This design was run with a modified .lib file in place of the original IHP SG13G2 PDK's. Gate delays, capacitances and power were changed (see the excerpt below), so these are not the results of the original IHP SG13G2. The PDK's .lef, .gds and wire RC files are unchanged.

==> config.mk <==
export PLATFORM = ihp-sg13g2
export DESIGN_NAME = c2f_writer_flat
export DESIGN_NICKNAME = d
export VERILOG_FILES = /design/src/rtl/c2f_writer_if.sv /design/src/rtl/c2f_writer.sv /design/src/flat_wrapper.sv
export SDC_FILE = /design/constraint.sdc
export NUM_CORES = 1
export LEC_CHECK = 0
export BUFFER_PORTS_ARGS = -buffer_cell sg13g2_buf_2
export CORE_AREA = 18 18 170 173
export DETAILED_ROUTE_END_ITERATION = 10
export DIE_AREA = 0 0 188 191
export LIB_FILES = /design/modified/sg13g2_stdcell_typ_1p20V_25C.lib
export PLACE_DENSITY = 0.7
export SETUP_SLACK_MARGIN = 0.5
export SLEW_MARGIN = 20
export SYNTH_ARGS = -nofsm -noshare
export SYNTH_HDL_FRONTEND = slang
export SYNTH_SLANG_ARGS = --single-unit
==> constraint.sdc <==
create_clock -name sysClk -period 3.4 [get_ports sysClk]
set_input_delay 0.17 -clock sysClk [delete_from_list [all_inputs] [get_ports sysClk]]
set_output_delay 0.17 -clock sysClk [all_outputs]
set_load 0.01 [all_outputs]
==> src/rtl/c2f_writer_if.sv <==
// c2f_writer_if: CPU->FPGA TLP receive stream plus the RAM write port of the C2F writer
interface c2f_writer_if #(
  parameter int IDX_W = 3,
  parameter int OFF_W = 4
);
  logic [63:0]      rxData;
  logic             rxValid;
  logic             rxSOP;
  logic             rxEOP;
  logic             rxReady;
  logic             wrEnable;
  logic [7:0]       wrByteMask;
  logic [IDX_W-1:0] wrPtrIndex;
  logic [OFF_W-1:0] wrOffset;
  logic [63:0]      wrData;
  modport master (
    output rxData, rxValid, rxSOP, rxEOP,
    input  rxReady, wrEnable, wrByteMask, wrPtrIndex, wrOffset, wrData
  );
  modport slave (
    input  rxData, rxValid, rxSOP, rxEOP,
    output rxReady, wrEnable, wrByteMask, wrPtrIndex, wrOffset, wrData
  );
endinterface

==> src/rtl/c2f_writer.sv <==
// c2f_writer: decodes MWr TLPs into chunked RAM writes and commits full chunks; dropCount port under `ifdef C2F_DROP_COUNT_EN
module c2f_writer #(
  parameter int CHUNK_BYTES = 128,
  parameter int N_CHUNKS    = 8,
  localparam int IDX_W = $clog2(N_CHUNKS),
  localparam int OFF_W = $clog2(CHUNK_BYTES / 8),
  localparam int PTR_W = IDX_W + OFF_W
) (
  input  logic             sysClk,
  input  logic             sysRst_n,
  c2f_writer_if.slave      rx,
  input  logic [IDX_W-1:0] rdIndex,
  output logic [IDX_W-1:0] wrIndex,
  output logic             c2fFull
`ifdef C2F_DROP_COUNT_EN
  ,
  output logic [31:0]      dropCount
`endif
);
  typedef enum logic [1:0] {IDLE, HDR2, DATA, DISCARD} state_t;
  state_t           state_q, state_d;
  logic [9:0]       len_q, len_d, rem_q, rem_d;
  logic [3:0]       fbe_q, fbe_d, lbe_q, lbe_d;
  logic             is4_q, is4_d, first_q, first_d, rdy_q;
  logic [PTR_W-1:0] ptr_q, ptr_d;
  logic             we_q, we_d;
  logic [7:0]       mask_q, mask_d;
  logic [IDX_W-1:0] wptr_q, wptr_d, wri_q, wri_d, idx;
  logic [OFF_W-1:0] woff_q, woff_d, off;
  logic [63:0]      wdat_q, wdat_d;
  logic [PTR_W+2:0] addr_lo;
  logic [7:0]       fmt;
  logic             beat, is_mwr, drop, commit;
`ifdef C2F_DROP_COUNT_EN
  logic [31:0]      dcnt_q, dcnt_d;
  assign dropCount = dcnt_q;
`endif
  assign beat    = rx.rxValid & rdy_q;
  assign fmt     = rx.rxData[31:24];
  assign is_mwr  = fmt == 8'h40 || fmt == 8'h60;
  assign addr_lo = is4_q ? rx.rxData[PTR_W+34:32] : rx.rxData[PTR_W+2:0];
  assign idx     = ptr_q[PTR_W-1:OFF_W];
  assign off     = ptr_q[OFF_W-1:0];
  assign c2fFull = wri_q + IDX_W'(1) == rdIndex;
  // a chunk is committed but unread, or it is the open chunk while the ring is full
  assign drop    = (idx - rdIndex < wri_q - rdIndex) || (idx == wri_q && c2fFull);
  // commit is taken from the registered write so it lands one cycle after the RAM write
  assign commit  = we_q && (&woff_q) && wptr_q == wri_q;
  assign wrIndex        = wri_q;
  assign rx.rxReady     = rdy_q;
  assign rx.wrEnable    = we_q;
  assign rx.wrByteMask  = mask_q;
  assign rx.wrPtrIndex  = wptr_q;
  assign rx.wrOffset    = woff_q;
  assign rx.wrData      = wdat_q;
  // next state: TLP decode, address tracking, RAM write generation and commit
  always_comb begin
    state_d = state_q;
    len_d   = len_q;
    rem_d   = rem_q;
    fbe_d   = fbe_q;
    lbe_d   = lbe_q;
    is4_d   = is4_q;
    first_d = first_q;
    ptr_d   = ptr_q;
    we_d    = 1'b0;
    mask_d  = mask_q;
    wptr_d  = wptr_q;
    woff_d  = woff_q;
    wdat_d  = wdat_q;
    wri_d   = commit ? wri_q + IDX_W'(1) : wri_q;
`ifdef C2F_DROP_COUNT_EN
    dcnt_d  = dcnt_q;
`endif
    if (beat) begin
      if (state_q == IDLE || (rx.rxSOP && (state_q == DATA || state_q == DISCARD))) begin
        if (rx.rxSOP) begin
          state_d = rx.rxEOP ? IDLE : is_mwr ? HDR2 : DISCARD;
          len_d   = rx.rxData[9:0];
          fbe_d   = rx.rxData[35:32];
          lbe_d   = rx.rxData[39:36];
          is4_d   = fmt == 8'h60;
        end
      end else if (state_q == HDR2) begin
        state_d = rx.rxEOP ? IDLE : (addr_lo[2:0] != 3'd0 || len_q[0]) ? DISCARD : DATA;
        ptr_d   = addr_lo[PTR_W+2:3];
        rem_d   = {len_q == 10'd0, len_q[9:1]};
        first_d = 1'b1;
      end else if (state_q == DATA) begin
        state_d = rx.rxEOP ? IDLE : DATA;
        we_d    = !drop;
        mask_d  = len_q == 10'd2 ? {lbe_q, fbe_q} : first_q ? {4'hF, fbe_q} :
                  rem_q == 10'd1 ? {lbe_q, 4'hF} : 8'hFF;
        wptr_d  = idx;
        woff_d  = off;
        wdat_d  = rx.rxData;
        ptr_d   = ptr_q + PTR_W'(1);
        rem_d   = rem_q - 10'd1;
        first_d = 1'b0;
`ifdef C2F_DROP_COUNT_EN
        dcnt_d  = (drop && !(&dcnt_q)) ? dcnt_q + 32'd1 : dcnt_q;
`endif
      end else begin
        state_d = rx.rxEOP ? IDLE : DISCARD;
      end
    end
  end
  // state registers; reset abandons any TLP in flight and holds off rxReady for one edge
  always_ff @(posedge sysClk or negedge sysRst_n) begin
    if (!sysRst_n) begin
      state_q <= IDLE;
      len_q   <= '0;
      rem_q   <= '0;
      fbe_q   <= '0;
      lbe_q   <= '0;
      is4_q   <= 1'b0;
      first_q <= 1'b0;
      ptr_q   <= '0;
      rdy_q   <= 1'b0;
      we_q    <= 1'b0;
      mask_q  <= '0;
      wptr_q  <= '0;
      woff_q  <= '0;
      wdat_q  <= '0;
      wri_q   <= '0;
`ifdef C2F_DROP_COUNT_EN
      dcnt_q  <= '0;
`endif
    end else begin
      state_q <= state_d;
      len_q   <= len_d;
      rem_q   <= rem_d;
      fbe_q   <= fbe_d;
      lbe_q   <= lbe_d;
      is4_q   <= is4_d;
      first_q <= first_d;
      ptr_q   <= ptr_d;
      rdy_q   <= 1'b1;
      we_q    <= we_d;
      mask_q  <= mask_d;
      wptr_q  <= wptr_d;
      woff_q  <= woff_d;
      wdat_q  <= wdat_d;
      wri_q   <= wri_d;
`ifdef C2F_DROP_COUNT_EN
      dcnt_q  <= dcnt_d;
`endif
    end
  end
endmodule

==> src/flat_wrapper.sv <==
// flat-port wrapper written by rule: the top's interface ports become plain ports
module c2f_writer_flat 
#(
  parameter int CHUNK_BYTES = 128,
  parameter int N_CHUNKS    = 8,
  localparam int IDX_W = $clog2(N_CHUNKS),
  localparam int OFF_W = $clog2(CHUNK_BYTES / 8),
  localparam int PTR_W = IDX_W + OFF_W
)
  (sysClk, sysRst_n, rdIndex, wrIndex, c2fFull, rx_rxData, rx_rxValid, rx_rxSOP, rx_rxEOP, rx_rxReady, rx_wrEnable, rx_wrByteMask, rx_wrPtrIndex, rx_wrOffset, rx_wrData);
  c2f_writer_if rx_i ();
  input  logic sysClk;
  input  logic sysRst_n;
  input  logic [IDX_W-1:0] rdIndex;
  output logic [IDX_W-1:0] wrIndex;
  output logic c2fFull;
  input wire logic [$bits(rx_i.rxData)-1:0] rx_rxData;
  input wire logic [$bits(rx_i.rxValid)-1:0] rx_rxValid;
  input wire logic [$bits(rx_i.rxSOP)-1:0] rx_rxSOP;
  input wire logic [$bits(rx_i.rxEOP)-1:0] rx_rxEOP;
  output wire logic [$bits(rx_i.rxReady)-1:0] rx_rxReady;
  output wire logic [$bits(rx_i.wrEnable)-1:0] rx_wrEnable;
  output wire logic [$bits(rx_i.wrByteMask)-1:0] rx_wrByteMask;
  output wire logic [$bits(rx_i.wrPtrIndex)-1:0] rx_wrPtrIndex;
  output wire logic [$bits(rx_i.wrOffset)-1:0] rx_wrOffset;
  output wire logic [$bits(rx_i.wrData)-1:0] rx_wrData;
  assign rx_i.rxData = rx_rxData;
  assign rx_i.rxValid = rx_rxValid;
  assign rx_i.rxSOP = rx_rxSOP;
  assign rx_i.rxEOP = rx_rxEOP;
  assign rx_rxReady = rx_i.rxReady;
  assign rx_wrEnable = rx_i.wrEnable;
  assign rx_wrByteMask = rx_i.wrByteMask;
  assign rx_wrPtrIndex = rx_i.wrPtrIndex;
  assign rx_wrOffset = rx_i.wrOffset;
  assign rx_wrData = rx_i.wrData;
  c2f_writer #(.CHUNK_BYTES(CHUNK_BYTES), .N_CHUNKS(N_CHUNKS)) u_core (.sysClk(sysClk), .sysRst_n(sysRst_n), .rx(rx_i), .rdIndex(rdIndex), .wrIndex(wrIndex), .c2fFull(c2fFull));
endmodule
==> ihp-sg13g2_excerpts/config.mk <==
# From ihp-sg13g2/config.mk (excerpt)
# The design's config.mk overrides what is set with ?=.
export DONT_USE_CELLS += \
sg13g2_lgcp_1 \
sg13g2_sighold \
sg13g2_slgcp_1 \
sg13g2_dfrbp_2
export IO_PLACER_V ?= Metal2
export IO_PLACER_H ?= Metal3
export CORE_MARGIN ?= 17.5
export PLACE_DENSITY ?= 0.65
export MIN_ROUTING_LAYER    ?= Metal2
export MAX_ROUTING_LAYER    ?= Metal5
==> ihp-sg13g2_excerpts/tech.lef <==
# From ihp-sg13g2/lef/sg13g2_tech.lef (excerpt)
LAYER Metal2
  TYPE ROUTING ;
  DIRECTION VERTICAL ;
  PITCH 0.48 ;
  WIDTH 0.20 ;
END Metal2
LAYER Metal3
  TYPE ROUTING ;
  DIRECTION HORIZONTAL ;
  PITCH 0.42 ;
  WIDTH 0.20 ;
END Metal3
LAYER Metal4
  TYPE ROUTING ;
  DIRECTION VERTICAL ;
  PITCH 0.48 ;
  WIDTH 0.20 ;
END Metal4
LAYER Metal5
  TYPE ROUTING ;
  DIRECTION HORIZONTAL ;
  PITCH 0.42 ;
  WIDTH 0.20 ;
END Metal5
# From ihp-sg13g2/lef/sg13g2_stdcell.lef (excerpt)
SITE CoreSite
  CLASS CORE ;
  SIZE 0.48 BY 3.78 ;
END CoreSite
==> ihp-sg13g2_excerpts/setRC.tcl <==
# From ihp-sg13g2/setRC.tcl (excerpt)
# Resistance in kohm and capacitance in pF, per um of wire. Final timing uses extracted values instead.
set_layer_rc -layer Metal2 -resistance 2.53519E-03 -capacitance 1.69121E-04
set_layer_rc -layer Metal3 -resistance 1.54329E-03 -capacitance 1.82832E-04
set_layer_rc -layer Metal4 -resistance 6.31424E-04 -capacitance 1.66454E-04
set_layer_rc -layer Metal5 -resistance 6.84051E-04 -capacitance 8.57431E-05
set_wire_rc -signal -resistance 2.07259E-03 -capacitance 1.73072E-04
set_wire_rc -clock -resistance 2.48603E-03 -capacitance 1.44812E-04
==> ihp-sg13g2_excerpts/modified/cells.lib <==
/* Modified .lib (not the original IHP SG13G2 values) */
/* An excerpt, not the whole library; the values are the modified ones that the flow read. It holds,
   for a selection of cell families, the type with the most instances after synthesis of run 1. It
   also covers part of the worst setup path after layout of run 1. Delay tables are given for some
   arcs of that path, cut to the rows and columns near its slews and loads. Of an arc's conditions,
   only those that set its delay on the path are kept. The other tables are samples, cut to their
   first index points. Everything else is left out. */
/* /design/modified/sg13g2_stdcell_typ_1p20V_25C.lib (modified) */
library (sg13g2_stdcell_typ_1p20V_25C) {
  delay_model : table_lookup;
  capacitive_load_unit (1,pf);
  leakage_power_unit : "1pW";
  time_unit : "1ns";
  voltage_unit : "1V";
  nom_voltage : 1.2;
  power_lut_template (POWER_7x7ds1) {
    variable_1 : input_transition_time;
    variable_2 : total_output_net_capacitance;
  }
  lu_table_template (TIMING_DELAY_7x7ds1) {
    variable_1 : input_net_transition;
    variable_2 : total_output_net_capacitance;
  }
  power_lut_template (passive_POWER_7x1ds1) {
    variable_1 : input_transition_time;
  }
  cell (sg13g2_a21oi_1) {
    area : 9.072;
    cell_leakage_power : 137.372;
    pin (Y) {
      direction : "output";
      function : "!((A1*A2)+B1)";
      max_capacitance : 0.3;
      timing () {
        related_pin : "A2";
        timing_sense : negative_unate;
        timing_type : combinational;
        cell_rise (TIMING_DELAY_7x7ds1) {
          index_1 ("0.0186, 0.0966");
          index_2 ("0.001, 0.0234");
          values ( \
            "0.0752753, 0.255438", \
            "0.113881, 0.300903" \
          );
        }
      }
    }
    pin (A1) {
      direction : "input";
      capacitance : 0.00226044;
    }
    pin (A2) {
      direction : "input";
      capacitance : 0.00228712;
    }
    pin (B1) {
      direction : "input";
      capacitance : 0.00215872;
    }
  }
  cell (sg13g2_and3_1) {
    area : 12.7008;
    cell_leakage_power : 137.862;
    pin (X) {
      direction : "output";
      function : "(A*B*C)";
      max_capacitance : 0.3;
      timing () {
        related_pin : "A";
        timing_sense : positive_unate;
        timing_type : combinational;
        cell_rise (TIMING_DELAY_7x7ds1) {
          index_1 ("0.0186, 0.0966, 0.174");
          index_2 ("0.001, 0.0234, 0.039");
          values ( \
            "0.0710213, 0.130751, 0.165482", \
            "0.096143, 0.156276, 0.191235", \
            "0.114431, 0.175777, 0.210752" \
          );
        }
      }
    }
    pin (A) {
      direction : "input";
      capacitance : 0.00202858;
    }
    pin (B) {
      direction : "input";
      capacitance : 0.00201153;
    }
    pin (C) {
      direction : "input";
      capacitance : 0.00201798;
    }
  }
  cell (sg13g2_buf_2) {
    area : 9.072;
    cell_leakage_power : 250.532;
    pin (X) {
      direction : "output";
      function : "A";
      max_capacitance : 0.6;
      timing () {
        related_pin : "A";
        timing_sense : positive_unate;
        timing_type : combinational;
        cell_rise (TIMING_DELAY_7x7ds1) {
          index_1 ("0.0186, 0.0966, 0.174");
          index_2 ("0.001, 0.0468");
          values ( \
            "0.068964, 0.155228", \
            "0.115015, 0.202609", \
            "0.144812, 0.234228" \
          );
        }
      }
    }
    pin (A) {
      direction : "input";
      capacitance : 0.00199064;
    }
  }
  cell (sg13g2_dfrbpq_1) {
    area : 48.9888;
    cell_leakage_power : 469.675;
    pin (Q) {
      direction : "output";
      function : "IQ";
      max_capacitance : 0.3;
      timing () {
        related_pin : "CLK";
        timing_sense : non_unate;
        timing_type : rising_edge;
        cell_rise (TIMING_DELAY_7x7ds1) {
          index_1 ("0.0186, 0.0966");
          index_2 ("0.001, 0.0234");
          values ( \
            "0.175069, 0.248143", \
            "0.217149, 0.290866" \
          );
        }
      }
    }
    pin (CLK) {
      direction : "input";
      capacitance : 0.00252041;
      internal_power () {
        rise_power (passive_POWER_7x1ds1) {
          index_1 ("0.0186, 0.0966, 0.174");
          values ( \
            "0.00927931, 0.00895482, 0.008977" \
          );
        }
      }
    }
    pin (D) {
      direction : "input";
      capacitance : 0.00129185;
    }
    pin (RESET_B) {
      direction : "input";
      capacitance : 0.00462886;
    }
    ff (IQ,IQN) {
      clear : "RESET_B'";
      clocked_on : "CLK";
      next_state : "D";
    }
  }
  cell (sg13g2_inv_1) {
    area : 5.4432;
    cell_leakage_power : 52.9227;
    pin (Y) {
      direction : "output";
      function : "!(A)";
      max_capacitance : 0.3;
      timing () {
        related_pin : "A";
        timing_sense : negative_unate;
        timing_type : combinational;
        cell_rise (TIMING_DELAY_7x7ds1) {
          index_1 ("0.0186, 0.0966");
          index_2 ("0.001, 0.0234");
          values ( \
            "0.0252946, 0.104423", \
            "0.0489951, 0.156676" \
          );
        }
      }
    }
    pin (A) {
      direction : "input";
      capacitance : 0.00278143;
    }
  }
  cell (sg13g2_mux2_1) {
    area : 18.144;
    cell_leakage_power : 283.29;
    pin (X) {
      direction : "output";
      function : "(!S*A0)+(S*A1)";
      max_capacitance : 0.3;
      timing () {
        related_pin : "S";
        timing_sense : negative_unate;
        timing_type : combinational;
        when : "(A0 * !A1)";
        cell_fall (TIMING_DELAY_7x7ds1) {
          index_1 ("0.174, 0.3294");
          index_2 ("0.001, 0.0234");
          values ( \
            "0.202929, 0.272111", \
            "0.234971, 0.304251" \
          );
        }
      }
      internal_power () {
        related_pin : "S";
        rise_power (POWER_7x7ds1) {
          index_1 ("0.0186, 0.0966");
          index_2 ("0.001, 0.0234, 0.039");
          values ( \
            "0.00780602, 0.00813334, 0.00815699", \
            "0.00772747, 0.00803819, 0.00808841" \
          );
        }
      }
    }
    pin (A0) {
      direction : "input";
      capacitance : 0.00191858;
    }
    pin (A1) {
      direction : "input";
      capacitance : 0.00199038;
    }
    pin (S) {
      direction : "input";
      capacitance : 0.00348471;
    }
  }
  cell (sg13g2_nand2_1) {
    area : 7.2576;
    cell_leakage_power : 86.9328;
    pin (Y) {
      direction : "output";
      function : "!(A*B)";
      max_capacitance : 0.3;
    }
    pin (A) {
      direction : "input";
      capacitance : 0.00190471;
    }
    pin (B) {
      direction : "input";
      capacitance : 0.00196556;
    }
  }
  cell (sg13g2_nand2_2) {
    area : 10.8864;
    pin (Y) {
      direction : "output";
      function : "!(A*B)";
      max_capacitance : 0.6;
      timing () {
        related_pin : "B";
        timing_sense : negative_unate;
        timing_type : combinational;
        cell_rise (TIMING_DELAY_7x7ds1) {
          index_1 ("0.0186, 0.0966");
          index_2 ("0.001, 0.0468");
          values ( \
            "0.0231359, 0.0849052", \
            "0.0458463, 0.125494" \
          );
        }
      }
    }
    pin (A) {
      direction : "input";
      capacitance : 0.00369047;
    }
    pin (B) {
      direction : "input";
      capacitance : 0.00377067;
    }
  }
  cell (sg13g2_nor2_1) {
    area : 7.2576;
    cell_leakage_power : 117.751;
    pin (Y) {
      direction : "output";
      function : "!(A+B)";
      max_capacitance : 0.3;
      timing () {
        related_pin : "B";
        timing_sense : negative_unate;
        timing_type : combinational;
        cell_fall (TIMING_DELAY_7x7ds1) {
          index_1 ("0.0186, 0.0966, 0.174");
          index_2 ("0.001, 0.0234");
          values ( \
            "0.0276428, 0.0929132", \
            "0.0544276, 0.150924", \
            "0.0687249, 0.194238" \
          );
        }
      }
    }
    pin (A) {
      direction : "input";
      capacitance : 0.00279743;
    }
    pin (B) {
      direction : "input";
      capacitance : 0.00268554;
    }
  }
  cell (sg13g2_o21ai_1) {
    area : 9.072;
    cell_leakage_power : 221.62;
    pin (Y) {
      direction : "output";
      function : "!((A1+A2)*B1)";
      max_capacitance : 0.3;
      timing () {
        related_pin : "A1";
        timing_sense : negative_unate;
        timing_type : combinational;
        cell_rise (TIMING_DELAY_7x7ds1) {
          index_1 ("0.0186, 0.0966");
          index_2 ("0.001, 0.0234, 0.039");
          values ( \
            "0.05481, 0.183374, 0.271407", \
            "0.0781856, 0.209946, 0.298211" \
          );
        }
      }
      internal_power () {
        related_pin : "B1";
        rise_power (POWER_7x7ds1) {
          index_1 ("0.0186, 0.0966");
          index_2 ("0.001, 0.0234, 0.039");
          values ( \
            "0.00162257, 0.00211461, 0.00210731", \
            "0.00147563, 0.00188848, 0.00192582" \
          );
        }
      }
    }
    pin (A1) {
      direction : "input";
      capacitance : 0.00296696;
    }
    pin (A2) {
      direction : "input";
      capacitance : 0.00293973;
    }
    pin (B1) {
      direction : "input";
      capacitance : 0.00282447;
    }
  }
  cell (sg13g2_or3_1) {
    area : 12.7008;
    cell_leakage_power : 114.608;
    pin (X) {
      direction : "output";
      function : "(A+B+C)";
      max_capacitance : 0.3;
      timing () {
        related_pin : "A";
        timing_sense : positive_unate;
        timing_type : combinational;
        cell_rise (TIMING_DELAY_7x7ds1) {
          index_1 ("0.0186, 0.0966, 0.174");
          index_2 ("0.001, 0.0234");
          values ( \
            "0.0568096, 0.116333", \
            "0.092789, 0.15266", \
            "0.11725, 0.178082" \
          );
        }
      }
    }
    pin (A) {
      direction : "input";
      capacitance : 0.00194567;
    }
    pin (B) {
      direction : "input";
      capacitance : 0.00189572;
    }
    pin (C) {
      direction : "input";
      capacitance : 0.00180231;
    }
  }
  cell (sg13g2_tiehi) {
    area : 7.2576;
    cell_leakage_power : 52.2595;
    pin (L_HI) {
      direction : "output";
      function : "1";
    }
  }
  cell (sg13g2_xor2_1) {
    area : 14.5152;
    cell_leakage_power : 273.529;
    pin (X) {
      direction : "output";
      function : "(A^B)";
      max_capacitance : 0.3;
      timing () {
        related_pin : "A";
        timing_sense : non_unate;
        timing_type : combinational;
        cell_rise (TIMING_DELAY_7x7ds1) {
          index_1 ("0.0186, 0.0966, 0.174");
          index_2 ("0.001, 0.0234, 0.039");
          values ( \
            "0.0692969, 0.224987, 0.331619", \
            "0.103061, 0.264045, 0.371024", \
            "0.123723, 0.296923, 0.404798" \
          );
        }
      }
    }
    pin (A) {
      direction : "input";
      capacitance : 0.00528565;
    }
    pin (B) {
      direction : "input";
      capacitance : 0.00472476;
    }
  }
}
# results with the modified .lib
Cells and area after synthesis of run 1, for the excerpt's cell types
{"cell_type": "dfrbpq_1", "count": 123, "area_um2": 6025.6}
{"cell_type": "mux2_1", "count": 82, "area_um2": 1487.8}
{"cell_type": "o21ai_1", "count": 46, "area_um2": 417.3}
{"cell_type": "inv_1", "count": 27, "area_um2": 147.0}
{"cell_type": "a21oi_1", "count": 26, "area_um2": 235.9}
{"cell_type": "nand2_1", "count": 24, "area_um2": 174.2}
{"cell_type": "nor2_1", "count": 19, "area_um2": 137.9}
{"cell_type": "buf_2", "count": 11, "area_um2": 99.8}
{"cell_type": "xor2_1", "count": 6, "area_um2": 87.1}
{"cell_type": "and3_1", "count": 3, "area_um2": 38.1}
{"cell_type": "or3_1", "count": 1, "area_um2": 12.7}
{"cell_type": "nand2_2", "count": 1, "area_um2": 10.9}
{"cell_type": "tiehi", "count": 1, "area_um2": 7.3}
{"cell_type": "other types (22)", "count": 110, "area_um2": 1280.3}
{"cell_type": "total", "count": 480, "area_um2": 10161.8}

Worst setup path after layout of run 1, arc by arc
Extracted parasitics: loads include the wires, and delays are computed at the effective capacitance, not at the whole load.
{"block": "layout_path_start", "kind": "input port to flip-flop", "port_arrival_ns": 0.1700}
{"cell_type": "dlygate4sd3_1", "arc": "A to X", "edge_in_out": "rise to rise", "wire_delay_in_ns": 0.0000, "in_slew_ns": 0.0001, "load_pF": 0.0069, "arc_delay_ns": 0.4378, "t_out_ns": 0.6079}
{"cell_type": "buf_2", "arc": "A to X", "edge_in_out": "rise to rise", "wire_delay_in_ns": 0.0001, "in_slew_ns": 0.0592, "load_pF": 0.0174, "arc_delay_ns": 0.1240, "t_out_ns": 0.7320}
{"cell_type": "nor2_1", "arc": "B to Y", "edge_in_out": "rise to fall", "wire_delay_in_ns": 0.0002, "in_slew_ns": 0.0573, "load_pF": 0.0032, "arc_delay_ns": 0.0487, "t_out_ns": 0.7808}
{"cell_type": "a21oi_1", "arc": "A2 to Y", "edge_in_out": "fall to rise", "wire_delay_in_ns": 0.0000, "in_slew_ns": 0.0385, "load_pF": 0.0084, "arc_delay_ns": 0.1451, "t_out_ns": 0.9260}
{"cell_type": "nor2b_2", "arc": "A to Y", "edge_in_out": "rise to fall", "wire_delay_in_ns": 0.0001, "in_slew_ns": 0.1299, "load_pF": 0.0240, "arc_delay_ns": 0.1142, "t_out_ns": 1.0403}
{"cell_type": "nand2_2", "arc": "B to Y", "edge_in_out": "fall to rise", "wire_delay_in_ns": 0.0002, "in_slew_ns": 0.0835, "load_pF": 0.0221, "arc_delay_ns": 0.0772, "t_out_ns": 1.1176}
{"cell_type": "buf_1", "arc": "A to X", "edge_in_out": "rise to rise", "wire_delay_in_ns": 0.0002, "in_slew_ns": 0.0622, "load_pF": 0.0228, "arc_delay_ns": 0.1626, "t_out_ns": 1.2804}
{"cell_type": "buf_1", "arc": "A to X", "edge_in_out": "rise to rise", "wire_delay_in_ns": 0.0003, "in_slew_ns": 0.1226, "load_pF": 0.0321, "arc_delay_ns": 0.2219, "t_out_ns": 1.5027}
{"cell_type": "buf_1", "arc": "A to X", "edge_in_out": "rise to rise", "wire_delay_in_ns": 0.0003, "in_slew_ns": 0.1683, "load_pF": 0.0257, "arc_delay_ns": 0.2159, "t_out_ns": 1.7189}
{"cell_type": "buf_1", "arc": "A to X", "edge_in_out": "rise to rise", "wire_delay_in_ns": 0.0002, "in_slew_ns": 0.1371, "load_pF": 0.0344, "arc_delay_ns": 0.2350, "t_out_ns": 1.9541}
{"cell_type": "mux2_1", "arc": "S to X", "edge_in_out": "rise to fall", "wire_delay_in_ns": 0.0007, "in_slew_ns": 0.1798, "load_pF": 0.0060, "arc_delay_ns": 0.2194, "t_out_ns": 2.1742}
{"block": "layout_capture", "t_arrival_ns": 2.1743, "t_required_ns": 3.6795, "setup_slack_ns": 1.5052}

# results with the modified .lib
==> results of run 1 <==
## final timing paths
check	slack [ns]	start	to
max	1.51	rx_rxSOP	u_core.rx.wrData[23]
max in group asynchronous	1.88	sysRst_n	u_core.lbe_q[3]
min	0.03	rx_rxData[29]	u_core.rx.wrData[29]
min reg2reg	0.29	u_core.rx.wrData[29]	u_core.rx.wrData[29]
min in group asynchronous	0.48	sysRst_n	u_core.rx.wrData[15]
max reg2reg	1.57	u_core.state_q[0]	u_core.rx.wrData[23]
## final cells by class
class	instances	area [um^2]	area share, %
Clock buffer	49	1500	10.7
Clock inverter	5	27.2	0.193
Inverter	28	154	1.09
Multi-Input combinational cell	293	3510	24.9
Sequential cell	123	6030	42.8
Tie cell	1	7.26	0.0515
Timing Repair Buffer	274	2860	20.3
## flip-flops by register name, summed over array words and instances, names as in the netlist, 4 cells and up
register	count
u_core.rem_q	10
u_core.len_q	10
u_core.rx.wrOffset	4
u_core.lbe_q	4
u_core.fbe_q	4
u_core.rx.wrByteMask	8
u_core.ptr_q	7
u_core.rx.wrData	64
## power breakdown
group | switching, mW | internal, mW | total (mW)
clock network | 0.474 | 1.10 | 1.58
logic | 0.496 | 0.540 | 1.04
registers | 0.217 | 2.31 | 2.53
total | 1.19 | 3.95 | 5.14
## stage by stage
| step | setup slack (ns) | power (mW) | hold slack [ns] | util [%] | instances |
|---|---|---|---|---|---|
| final | 1.51 | 5.14 | 0.0313 | 61.5 | 773 |
| after CTS | 1.62 | 5.16 | 0.0200 | 61.3 | 771 |
| after global routing | 1.38 | 5.40 | 0.0217 | 61.5 | 773 |
| after global placement | 1.64 | 3.50 | 0.280 | 50.2 | 654 |
| after detailed placement | 1.61 | 3.53 | 0.284 | 50.2 | 654 |
| after floorplan | 2.21 | 3.05 | 0.259 | - | 480 |
## worst register-to-register path, stage by stage (launching register included)
cell             delay [ns]
sg13g2_dfrbpq_1        0.21
sg13g2_nor2b_1         0.11
sg13g2_a21oi_1         0.13
sg13g2_nor2b_2         0.11
sg13g2_nand2_2         0.08
sg13g2_buf_1           0.16
sg13g2_buf_1           0.22
sg13g2_buf_1           0.22
sg13g2_buf_1           0.24
sg13g2_mux2_1          0.22
## layer usage
layer	GRT usage, %	vias to the layer above	part of all wire [%]
Metal4	0	0	1.6
Metal1	-	2353	-
Metal3	12.9	62	45
Metal5	0	-	0
Metal2	21.7	2201	54
## what timing repair did
item	in CTS	in global routing
setup buffers	0	0
hold buffers	63	2
hold endpoints to repair	77	2
resized for setup	0	0
## cell families after synthesis
| kind of cell | Yosys count |
|---|---|
| buf+inv | 63 |
| simple gates | 103 |
| xor+xnor | 11 |
| flops | 123 |
| mux | 82 |
| compound gates | 97 |
| other cells | 1 |
## cell usage in the layout (no fill, tap or decap), types with 4 or more instances in the layout
cell	synthesis	routed
sg13g2_nor4_1	8	8
sg13g2_dlygate4sd3_1	0	65
sg13g2_o21ai_1	46	46
sg13g2_buf_8	6	33
sg13g2_inv_1	27	32
sg13g2_a22oi_1	18	18
sg13g2_xor2_1	6	6
sg13g2_nor3_1	6	6
sg13g2_nor2_1	19	19
sg13g2_nand3_1	15	15
sg13g2_xnor2_1	5	5
sg13g2_buf_2	11	156
sg13g2_a21oi_1	26	26
sg13g2_buf_1	10	53
sg13g2_nand2b_1	7	7
sg13g2_buf_16	1	16
sg13g2_nand2_1	24	24
sg13g2_dfrbpq_1	123	123
sg13g2_nor2b_1	5	5
sg13g2_a21o_1	4	4
sg13g2_mux2_1	82	82
==> results by group, run 1 <==
Yosys
  – Main area contributors after synthesis: sg13g2_dfrbpq_1 59%, sg13g2_mux2_1 15%, sg13g2_o21ai_1 4.1%, sg13g2_a21oi_1 2.3%, sg13g2_a22oi_1 1.9%
  – Most used standard cell by instance count after synthesis: sg13g2_dfrbpq_1
  – Most used standard cells in the synthesized netlist: 123 x sg13g2_dfrbpq_1, 82 x sg13g2_mux2_1, 46 x sg13g2_o21ai_1
  – Warnings, synthesis: 1
  – Synthesized-area fraction occupied by xor and xnor cells: 1.57%
  – Post-synth top area cell: sg13g2_dfrbpq_1
  – Synthesized area: 10200 um^2
  – Synth Area per Inst: 21.2 um^2
  – Share of the yosys chip area belonging to registers: 59.3%
  – Post-Syn Instances: 480
  – Largest family of logic cells by synthesized area: multiplexers
  – Number of different library cells in the post-synthesis netlist: 35
  – Top FF cell, synth: sg13g2_dfrbpq_1
  – Share of the synthesized area in the top cell type: 59.3%
  – Post-synthesis mux area share: 14.6%
  – Area fraction in and, or, nand and nor cells after synthesis: 9.09%
  – Compound-cell area share of the yosys netlist: 9.28%
  – Nets in the synthesized netlist: 552
  – Total of flip-flops plus latches after synthesis: 123

Placed design
  – Routability-driven placement congestion ratio: 0.593
  – Area of placed instances: 11500 um^2
  – Dpl hpwl: 15800 um
  – Port Buffer Count: 156

Floorplanning
  – Top-level port count: 157
  – Core Box Area: 22900 um^2
  – Initial core utilization: 44.3%
  – Number of placement rows: 40
  – Tapcells inserted: 0
  – Area of the die: 35900 um^2
  – Die outline width: 188 um
  – Floorplan die height: 191 um

Detailed routing
  – Detail Route Antenna Nets: 0
  – Vias: 4616
  – WL Metal4: 355 um
  – Initial detailed-routing violation count: 277
  – Post-Route WL: 22500 um
  – WL Metal3: 10000 um
  – Via count normalized by instance count: 5.97
  – 1st-pass router iterations: 4
  – Average wire length per cell after detail routing: 29.1 um
  – Detailed-routing wirelength on Metal2: 12100 um
  – Residual DRC: 0

Clocking
  – CTS H-Tree Depth: 5
  – TritonCTS clock tree: built
  – CTS Buffer Depth: 3
  – Clock slew at reported path FFs: 0.03 ns
  – Sinks on the clock net: 123
  – Cell at the root of the clock tree: sg13g2_buf_8
  – Clock buffers created by TritonCTS: 49
  – Clock insertion delay at the later pin of the skew report: 0.42 ns

Timing
  – Min Clock Period, post-route: 1.89 ns
  – Final Cycle Share: 55.7%
  – Transition at the pin with the smallest max-transition slack: 0.287 ns
  – Pins over their fanout limit: 1
  – Total Neg Setup Slack: 0 ns
  – Hold violation count in the final report: 0
  – Setup clock skew after layout: 0.0175 ns
  – Setup Viol. Count Final: 0
  – RSZ-0062 raised after global routing: false
  – Number of max-slew violations in the final report: 0
  – Slew Limit Headroom: 88.5%
  – Highest attainable clock frequency: 528 MHz

Worst setup path
  – Top cell family by delay on the critical path: buffers and inverters
  – Required time of the critical path: 3.68 ns
  – Setup crit start kind: input pin
  – CP Buf/Inv Count: 6
  – CP arrival: 2.17 ns
  – List of cells traversed by the critical path: dlygate4sd3_1, buf_2, nor2_1, a21oi_1, nor2b_2, nand2_2, buf_1, buf_1, buf_1, buf_1, mux2_1
  – Critical-path maximum fanout: 7
  – Peak per-stage delay on the critical path: 0.44 ns
  – Cell seen most often among critical-path stages: sg13g2_buf_1
  – Critical Path Sink Type: register
  – Reg2reg path depth: 9
  – Stages on the worst setup path: 11
  – Path type of the worst setup path: input pin to register
  – Critical-path top delay cell: sg13g2_dlygate4sd3_1

Power
  – Leakage dissipation: 690 nW
  – P per Cell Area: 365 nW/um^2
  – Peak ir drop on the vdd network: 6780 uV

Hold path
  – HP Class: input pin to register
  – Hold Crit Depth: 3

GRT
  – Initial antenna violation count: 0
  – Grt ovf: 0
  – Global-route usage over all layers: 8.39%
  – Global-route wire length before repair: 34800 um
  – Vias in the first global route: 4928
  – Pin count of the biggest net entering global routing: 17

Finish
  – NumNets Final: 842
  – Final design instance area without fill: 14100 um^2
  – Share of layout cells above drive strength 1: 27.6%
  – Relative area change from synthesis to final layout: 38.7%
  – Total of fill cells in the finished design: 1071
  – Number of antenna repair diodes: 0

Run status
  – Run status: finished with violations
  – Failing checks: fanout limit

Run
  – Maxcap violations: 0
Power figures use the tool's default switching activity.
==> run 2, diff against run 1 <==
Settings changed: PLACE_DENSITY 0.7 to 0.72.
Clock period 3.4 ns to 1.55 ns, I/O delays scaled along.
# results with the modified .lib
==> results by group, run 2 (same netlist as run 1, synthesis figures left out) <==
Hold path
  – Hold path endpoint: u_core.state_q[0]
  – Startpoint of the worst hold path: rx_rxValid
  – HP Class: input pin to register
  – Hold Crit Depth: 4 (+1)

Finish
  – Largest register FFs: 64 (unchanged)
  – Final Instance Count excl. Fillers: 836 (+8.2%)
  – Relative area change from synthesis to final layout: 59.3%
  – NumNets Final: 904 (+7.4%)
  – Total of fill cells in the finished design: 876 (-18%)
  – Share of layout cells above drive strength 1: 38.3% (+11 points)
  – Number of antenna repair diodes: 0 (unchanged)
  – Commonest non-fill, non-tap cell in the layout: sg13g2_buf_2
  – Leading cell types in the layout, fill and taps excluded: 169 x sg13g2_buf_2, 114 x sg13g2_dfrbpq_1, 82 x sg13g2_mux2_1, 67 x sg13g2_dlygate4sd3_1, 56 x sg13g2_buf_8

Power
  – Leakage dissipation: 657 nW (-4.9%)
  – P per Cell Area: 732 nW/um^2 (+100%)
  – Peak ir drop on the vdd network: 8160 uV (+20%)
  – Total power after layout: 11.8 mW (+130%)

Clocking
  – Clock slew at reported path FFs: 0.03 ns (about the same)
  – CTS Buffer Depth: 3 (unchanged)
  – TritonCTS clock tree: built
  – Sinks on the clock net: 123 (unchanged)
  – Clock insertion delay at the later pin of the skew report: 0.42 ns (about the same)
  – Cell at the root of the clock tree: sg13g2_buf_8
  – CTS H-Tree Depth: 5 (unchanged)
  – Clock buffers created by TritonCTS: 49 (unchanged)

Detailed routing
  – Detail Route Antenna Nets: 0 (unchanged)
  – Vias: 4966 (+7.6%)
  – Via count normalized by instance count: 5.94 (-0.52%)
  – Post-Route WL: 26100 um (+16%)
  – Residual DRC: 0 (unchanged)
  – Average wire length per cell after detail routing: 31.2 um (+7.2%)
  – 1st-pass router iterations: 4 (unchanged)
  – Initial detailed-routing violation count: 266 (-4.0%)

Floorplanning
  – Die outline width: 188 um (unchanged)
  – Area of the die: 35900 um^2 (unchanged)
  – Top-level port count: 157 (unchanged)
  – Initial core utilization: 44.3% (unchanged)
  – Number of placement rows: 40 (unchanged)
  – Core Box Area: 22900 um^2 (unchanged)
  – Floorplan die height: 191 um (unchanged)
  – Tapcells inserted: 0 (unchanged)

GRT
  – Pin count of the biggest net entering global routing: 17 (unchanged)
  – Global-route usage over all layers: 8.79% (+0.40 points)
  – Vias in the first global route: 5086 (+3.2%)
  – Grt ovf: 0 (unchanged)
  – Initial antenna violation count: 0 (unchanged)
  – Global-route wire length before repair: 36300 um (+4.2%)

Placed design
  – Dpl hpwl: 16200 um (+2.1%)
  – Port Buffer Count: 156 (unchanged)
  – Routability-driven placement congestion ratio: 0.543 (-8.4%)
  – Number of placed instances, taps included: 661 (+1.1%)
  – Worst-case setup slack after placement: 0.119 ns (-1.49 ns)

Worst setup path
  – CP arrival: 1.70 ns (-0.47 ns)
  – Path type of the worst setup path: register to register
  – Peak per-stage delay on the critical path: 0.36 ns (-0.08 ns)
  – Critical Path Sink Type: register
  – Worst-case register-to-register setup slack: 0.11 ns (-1.46 ns)
  – List of cells traversed by the critical path: nor4_1, nand4_1, a21oi_2, a22oi_1
  – Required time of the critical path: 1.81 ns (-1.87 ns)
  – Critical-path maximum fanout: 4 (-3)
  – Critical-path top delay cell: sg13g2_nor4_1
  – Reg2reg path depth: 4 (-5)
  – Beginning of the worst register-to-register path: u_core.len_q[6]
  – Endpoint of the worst-slack reg-to-reg timing path: u_core.rx.wrByteMask[2]
  – Setup crit start kind: register

Timing
  – Setup clock skew after layout: 0.0112 ns (-0.00626 ns)
  – Pins over their fanout limit: 1 (unchanged)
  – Number of max-slew violations in the final report: 0 (unchanged)
  – Hold violation count in the final report: 0 (unchanged)
  – Transition at the pin with the smallest max-transition slack: 0.356 ns (+0.0686 ns)
  – Setup Viol. Count Final: 0 (unchanged)
  – RSZ-0062 raised after global routing: true
  – Total Neg Setup Slack: 0 ns (unchanged)
  – Final Cycle Share: 93.1%
  – Slew Limit Headroom: 85.8% (-2.7 points)
  – Final critical-path setup slack: 0.107 ns (-1.40 ns)
  – Min Clock Period, post-route: 1.44 ns
  – Highest attainable clock frequency: 693 MHz

Run status
  – Failing checks: fanout limit
  – Run status: finished with violations

Run
  – Maxcap violations: 0 (unchanged)
-- run 2: cell types whose count changed in the layout (fill, tap and decap cells not counted), sizes merged --
cell / change
dlygate4sd3: +2
buf: +61
-- run 2: layer usage --
layer | vias up | global-route usage (%) | routed length (um)
Metal3 | 143 | 11.9 | 9700
Metal5 | - | 0 | 0
Metal4 | 0 | 0.0754 | 950
Metal1 | 2485 | - | -
Metal2 | 2338 | 24.9 | 15500
-- run 2: cell type report --
cell class | instances | area [um^2] | share of cell area (%)
Clock buffer | 50 | 1510 | 9.33
Clock inverter | 5 | 27.2 | 0.168
Inverter | 28 | 156 | 0.964
Multi-Input combinational cell | 293 | 3690 | 22.8
Sequential cell | 123 | 6040 | 37.3
Tie cell | 1 | 7.26 | 0.0448
Timing Repair Buffer | 336 | 4760 | 29.4
-- run 2: timing repair --
item,CTS,global route
hold buffers,67,0
endpoints found under the hold margin,87,0
pin swaps,22,21
setup buffers,42,11
endpoints found under the setup margin,120,135
gates cloned,0,0
gates resized for setup,128,59
-- run 2: per-stage QoR --
step	hold WS, ns	instance area, um^2	util (%)
detailed placement	0.267	11600	50.6
global route	0.0529	16200	70.6
finish	0.0607	16200	70.6
floorplan	0.167	10300	-
CTS	0.00772	15600	68.2
global placement	0.265	11600	50.6
-- run 2: worst max path at each step --
stage | start | cells after the start | to | slack (ns)
floorplan | u_core.wrIndex[0] | 7 | u_core.rx.wrEnable | 0.41
global placement | u_core.state_q[0] | 7 | u_core.rx.wrData[59] | 0.17
detailed placement | u_core.state_q[0] | 7 | u_core.rx.wrData[53] | 0.12
CTS | u_core.wrIndex[2] | 6 | c2fFull | 0.23
global route | u_core.len_q[6] | 4 | u_core.rx.wrByteMask[2] | 0.006
finish | u_core.len_q[6] | 4 | u_core.rx.wrByteMask[2] | 0.11
-- run 2: report_power, final --
group          internal [mW]  switching, mW  total (mW)
sequential              5.08          0.543        5.63
combinational           1.47           1.26        2.73
clock                   2.42           1.07        3.49
-- run 2: critical path, delay by kind of cell, from the launching register on --
family	cells	cell delay (ns)
AND/OR/NAND/NOR	2	0.67
AO/OA/AOI/OAI	2	0.38
flip-flops	1	0.23
==> run 3, diff against run 2 <==
Settings changed: CORE_AREA 18 18 170 173 to 18 18 165 168, DIE_AREA 0 0 188 191 to 0 0 183 186, PLACE_DENSITY 0.72 to 0.77, SKIP_CTS_REPAIR_TIMING from default to 1, SLEW_MARGIN 20 to 40.
# results with the modified .lib
==> results by group, run 3 (same netlist as run 1, synthesis figures left out) <==
GRT
  – Global routing's busiest layer: Metal2
  – Global-route usage over all layers: 8.02% (-0.77 points)
  – Vias in the first global route: 4564 (-10%)
  – Pin count of the biggest net entering global routing: 17 (unchanged)
  – Grt ovf: 0 (unchanged)
  – Metal3 Track Usage GR: 11.5% (-0.40 points)
  – Routing usage on Metal4: 0% (-0.075 points)
  – Initial antenna violation count: 0 (unchanged)
  – Global-route wire length before repair: 31300 um (-14%)
  – GR Metal2 Demand/Resource: 22.0% (-2.9 points)

Timing
  – Hold violation count in the final report: 0 (unchanged)
  – Min Clock Period, post-route: 1.44 ns (-0.00254 ns)
  – Number of max-slew violations in the final report: 0 (unchanged)
  – Setup clock skew after layout: 0.00690 ns (-0.00430 ns)
  – Pins over their fanout limit: 1 (unchanged)
  – RSZ-0062 raised after global routing: true
  – Setup Viol. Count Final: 0 (unchanged)
  – Total Neg Setup Slack: 0 ns (unchanged)
  – Highest attainable clock frequency: 694 MHz (+0.18%)
  – Transition at the pin with the smallest max-transition slack: 0.269 ns (-0.0865 ns)
  – Slew Limit Headroom: 89.3% (+3.5 points)
  – Final Cycle Share: 92.9% (-0.16 points)

Finish
  – Commonest non-fill, non-tap cell in the layout: sg13g2_buf_2
  – Relative area change from synthesis to final layout: 55.0%
  – NumNets Final: 905 (+0.11%)
  – Final design instance area without fill: 15800 um^2 (-2.7%)
  – Final Instance Count excl. Fillers: 837 (+0.12%)
  – Leading cell types in the layout, fill and taps excluded: 161 x sg13g2_buf_2, 114 x sg13g2_dfrbpq_1, 82 x sg13g2_mux2_1, 74 x sg13g2_buf_1, 67 x sg13g2_dlygate4sd3_1
  – Largest register FFs: 64 (unchanged)
  – Core occupancy in the finished layout: 73.0% (+2.4 points)
  – Share of layout cells above drive strength 1: 35.1% (-3.2 points)
  – Number of antenna repair diodes: 0 (unchanged)

Floorplanning
  – Number of placement rows: 39 (-2.5%)
  – Tapcells inserted: 0 (unchanged)
  – Core Box Area: 21600 um^2 (-5.9%)
  – Area of the die: 34000 um^2 (-5.2%)
  – Floorplan die height: 186 um (-2.6%)
  – Initial core utilization: 47.1% (+2.8 points)
  – Top-level port count: 157 (unchanged)
  – Die outline width: 183 um (-2.7%)

Detailed routing
  – Residual DRC: 0 (unchanged)
  – Via count normalized by instance count: 6.19 (+4.1%)
  – Post-Route WL: 26900 um (+3.0%)
  – Average wire length per cell after detail routing: 32.1 um (+2.8%)
  – Vias: 5178 (+4.3%)
  – 1st-pass router iterations: 4 (unchanged)
  – Initial detailed-routing violation count: 404 (+52%)
  – Detail Route Antenna Nets: 0 (unchanged)

Run status
  – Run status: finished with violations
  – Failing checks: fanout limit

Placed design
  – Dpl hpwl: 15700 um (-2.6%)
  – Routability-driven placement congestion ratio: 0.554 (+2.1%)
  – Number of placed instances, taps included: 661 (unchanged)
  – Area of placed instances: 11600 um^2 (about the same)
  – Port Buffer Count: 156 (unchanged)

Power
  – Leakage dissipation: 586 nW (-11%)
  – Peak ir drop on the vdd network: 7980 uV (-2.2%)
  – Clock network power share: 29.6% (about the same)
  – Portion of total power attributed to sequential cells: 47.3% (-0.2 points)
  – Cell Int Power: 8.95 mW (-0.31%)
  – Net switching share of the total power: 24.5% (+0.29 points)
  – P per Cell Area: 753 nW/um^2 (+2.9%)
  – Gate power share: 23.1% (about the same)
  – Total net switching power: 2.91 mW (+1.3%)

Clocking
  – Sinks on the clock net: 123 (unchanged)
  – Clock insertion delay at the later pin of the skew report: 0.42 ns (about the same)
  – CTS H-Tree Depth: 5 (unchanged)
  – TritonCTS clock tree: built
  – Cell at the root of the clock tree: sg13g2_buf_8
  – Clock slew at reported path FFs: 0.03 ns (about the same)
  – Clock buffers created by TritonCTS: 49 (unchanged)
  – CTS Buffer Depth: 3 (unchanged)

Hold path
  – HP Class: input pin to register

Worst setup path
  – Required time of the critical path: 1.80 ns (about the same)
  – Path type of the worst setup path: register to register
  – Peak per-stage delay on the critical path: 0.22 ns (-0.14 ns)
  – Critical Path Sink Type: register
  – List of cells traversed by the critical path: nor2b_2, a21oi_2, nor2b_2, nand2_2, buf_8, buf_8, a21oi_2, a22oi_1
  – Critical-path top delay cell: sg13g2_dfrbpq_2
  – Setup crit start kind: register
  – Critical-path maximum fanout: 4 (unchanged)
  – CP arrival: 1.69 ns (about the same)

Run
  – Maxcap violations: 0 (unchanged)
## run 3: metal layers
layer	vias up	wire length, um	share of wire [%]
Metal2	2484	16100	60
Metal5	-	0	0
Metal1	2490	-	-
Metal4	0	1440	5.4
Metal3	204	9390	35
## run 3: worst paths after layout
path                                            from                      end  slack (ns)  cells after the start
worst max-delay path               u_core.state_q[0]  u_core.rx.wrByteMask[5]        0.11                      8
worst min-delay path                      rx_rxValid        u_core.state_q[0]        0.05                      4
worst max register to register     u_core.state_q[0]  u_core.rx.wrByteMask[5]        0.11                      8
worst min register to register  u_core.rx.wrData[29]     u_core.rx.wrData[29]        0.29                      2
max in group asynchronous                   sysRst_n     u_core.rx.wrData[53]        0.99                      3
min in group asynchronous                   sysRst_n          u_core.lbe_q[1]        0.11                      2
## run 3: power by group through the flow
| stage | Sequential [mW] | Combinational (mW) | Clock [mW] |
|---|---|---|---|
| finish | 5.61 | 2.74 | 3.51 |
| global placement | 5.54 | 2.12 | 0 |
| global route | 5.71 | 2.96 | 3.68 |
| floorplan | 5.62 | 1.11 | 0 |
| detailed placement | 5.58 | 2.19 | 0 |
| CTS | 5.56 | 2.21 | 3.47 |
## run 3: critical path, delay by kind of cell, from the launching register on
family	cells	cell delay, ns
AO/OA/AOI/OAI	3	0.41
buffers and inverters	2	0.26
flip-flops	1	0.22
AND/OR/NAND/NOR	3	0.39
## run 3: layout make-up
type,instances,area (um^2)
fillers,802,5830
multi-input cells,293,3680
repair buffers,337,4330
clock inverters,5,27.2
flip-flops and latches,123,6040
clock buffers,50,1510
inverters,28,154
tie cells,1,7.26
## run 3: stage by stage
step	hold WS (ns)	setup WS (ns)	total power [mW]
after CTS	-0.162	0.0853	11.2
after global placement	0.264	0.223	7.65
final	0.0507	0.109	11.9
after global routing	0.0469	0.0169	12.3
after floorplan	0.167	0.411	6.74
after detailed placement	0.271	0.164	7.76
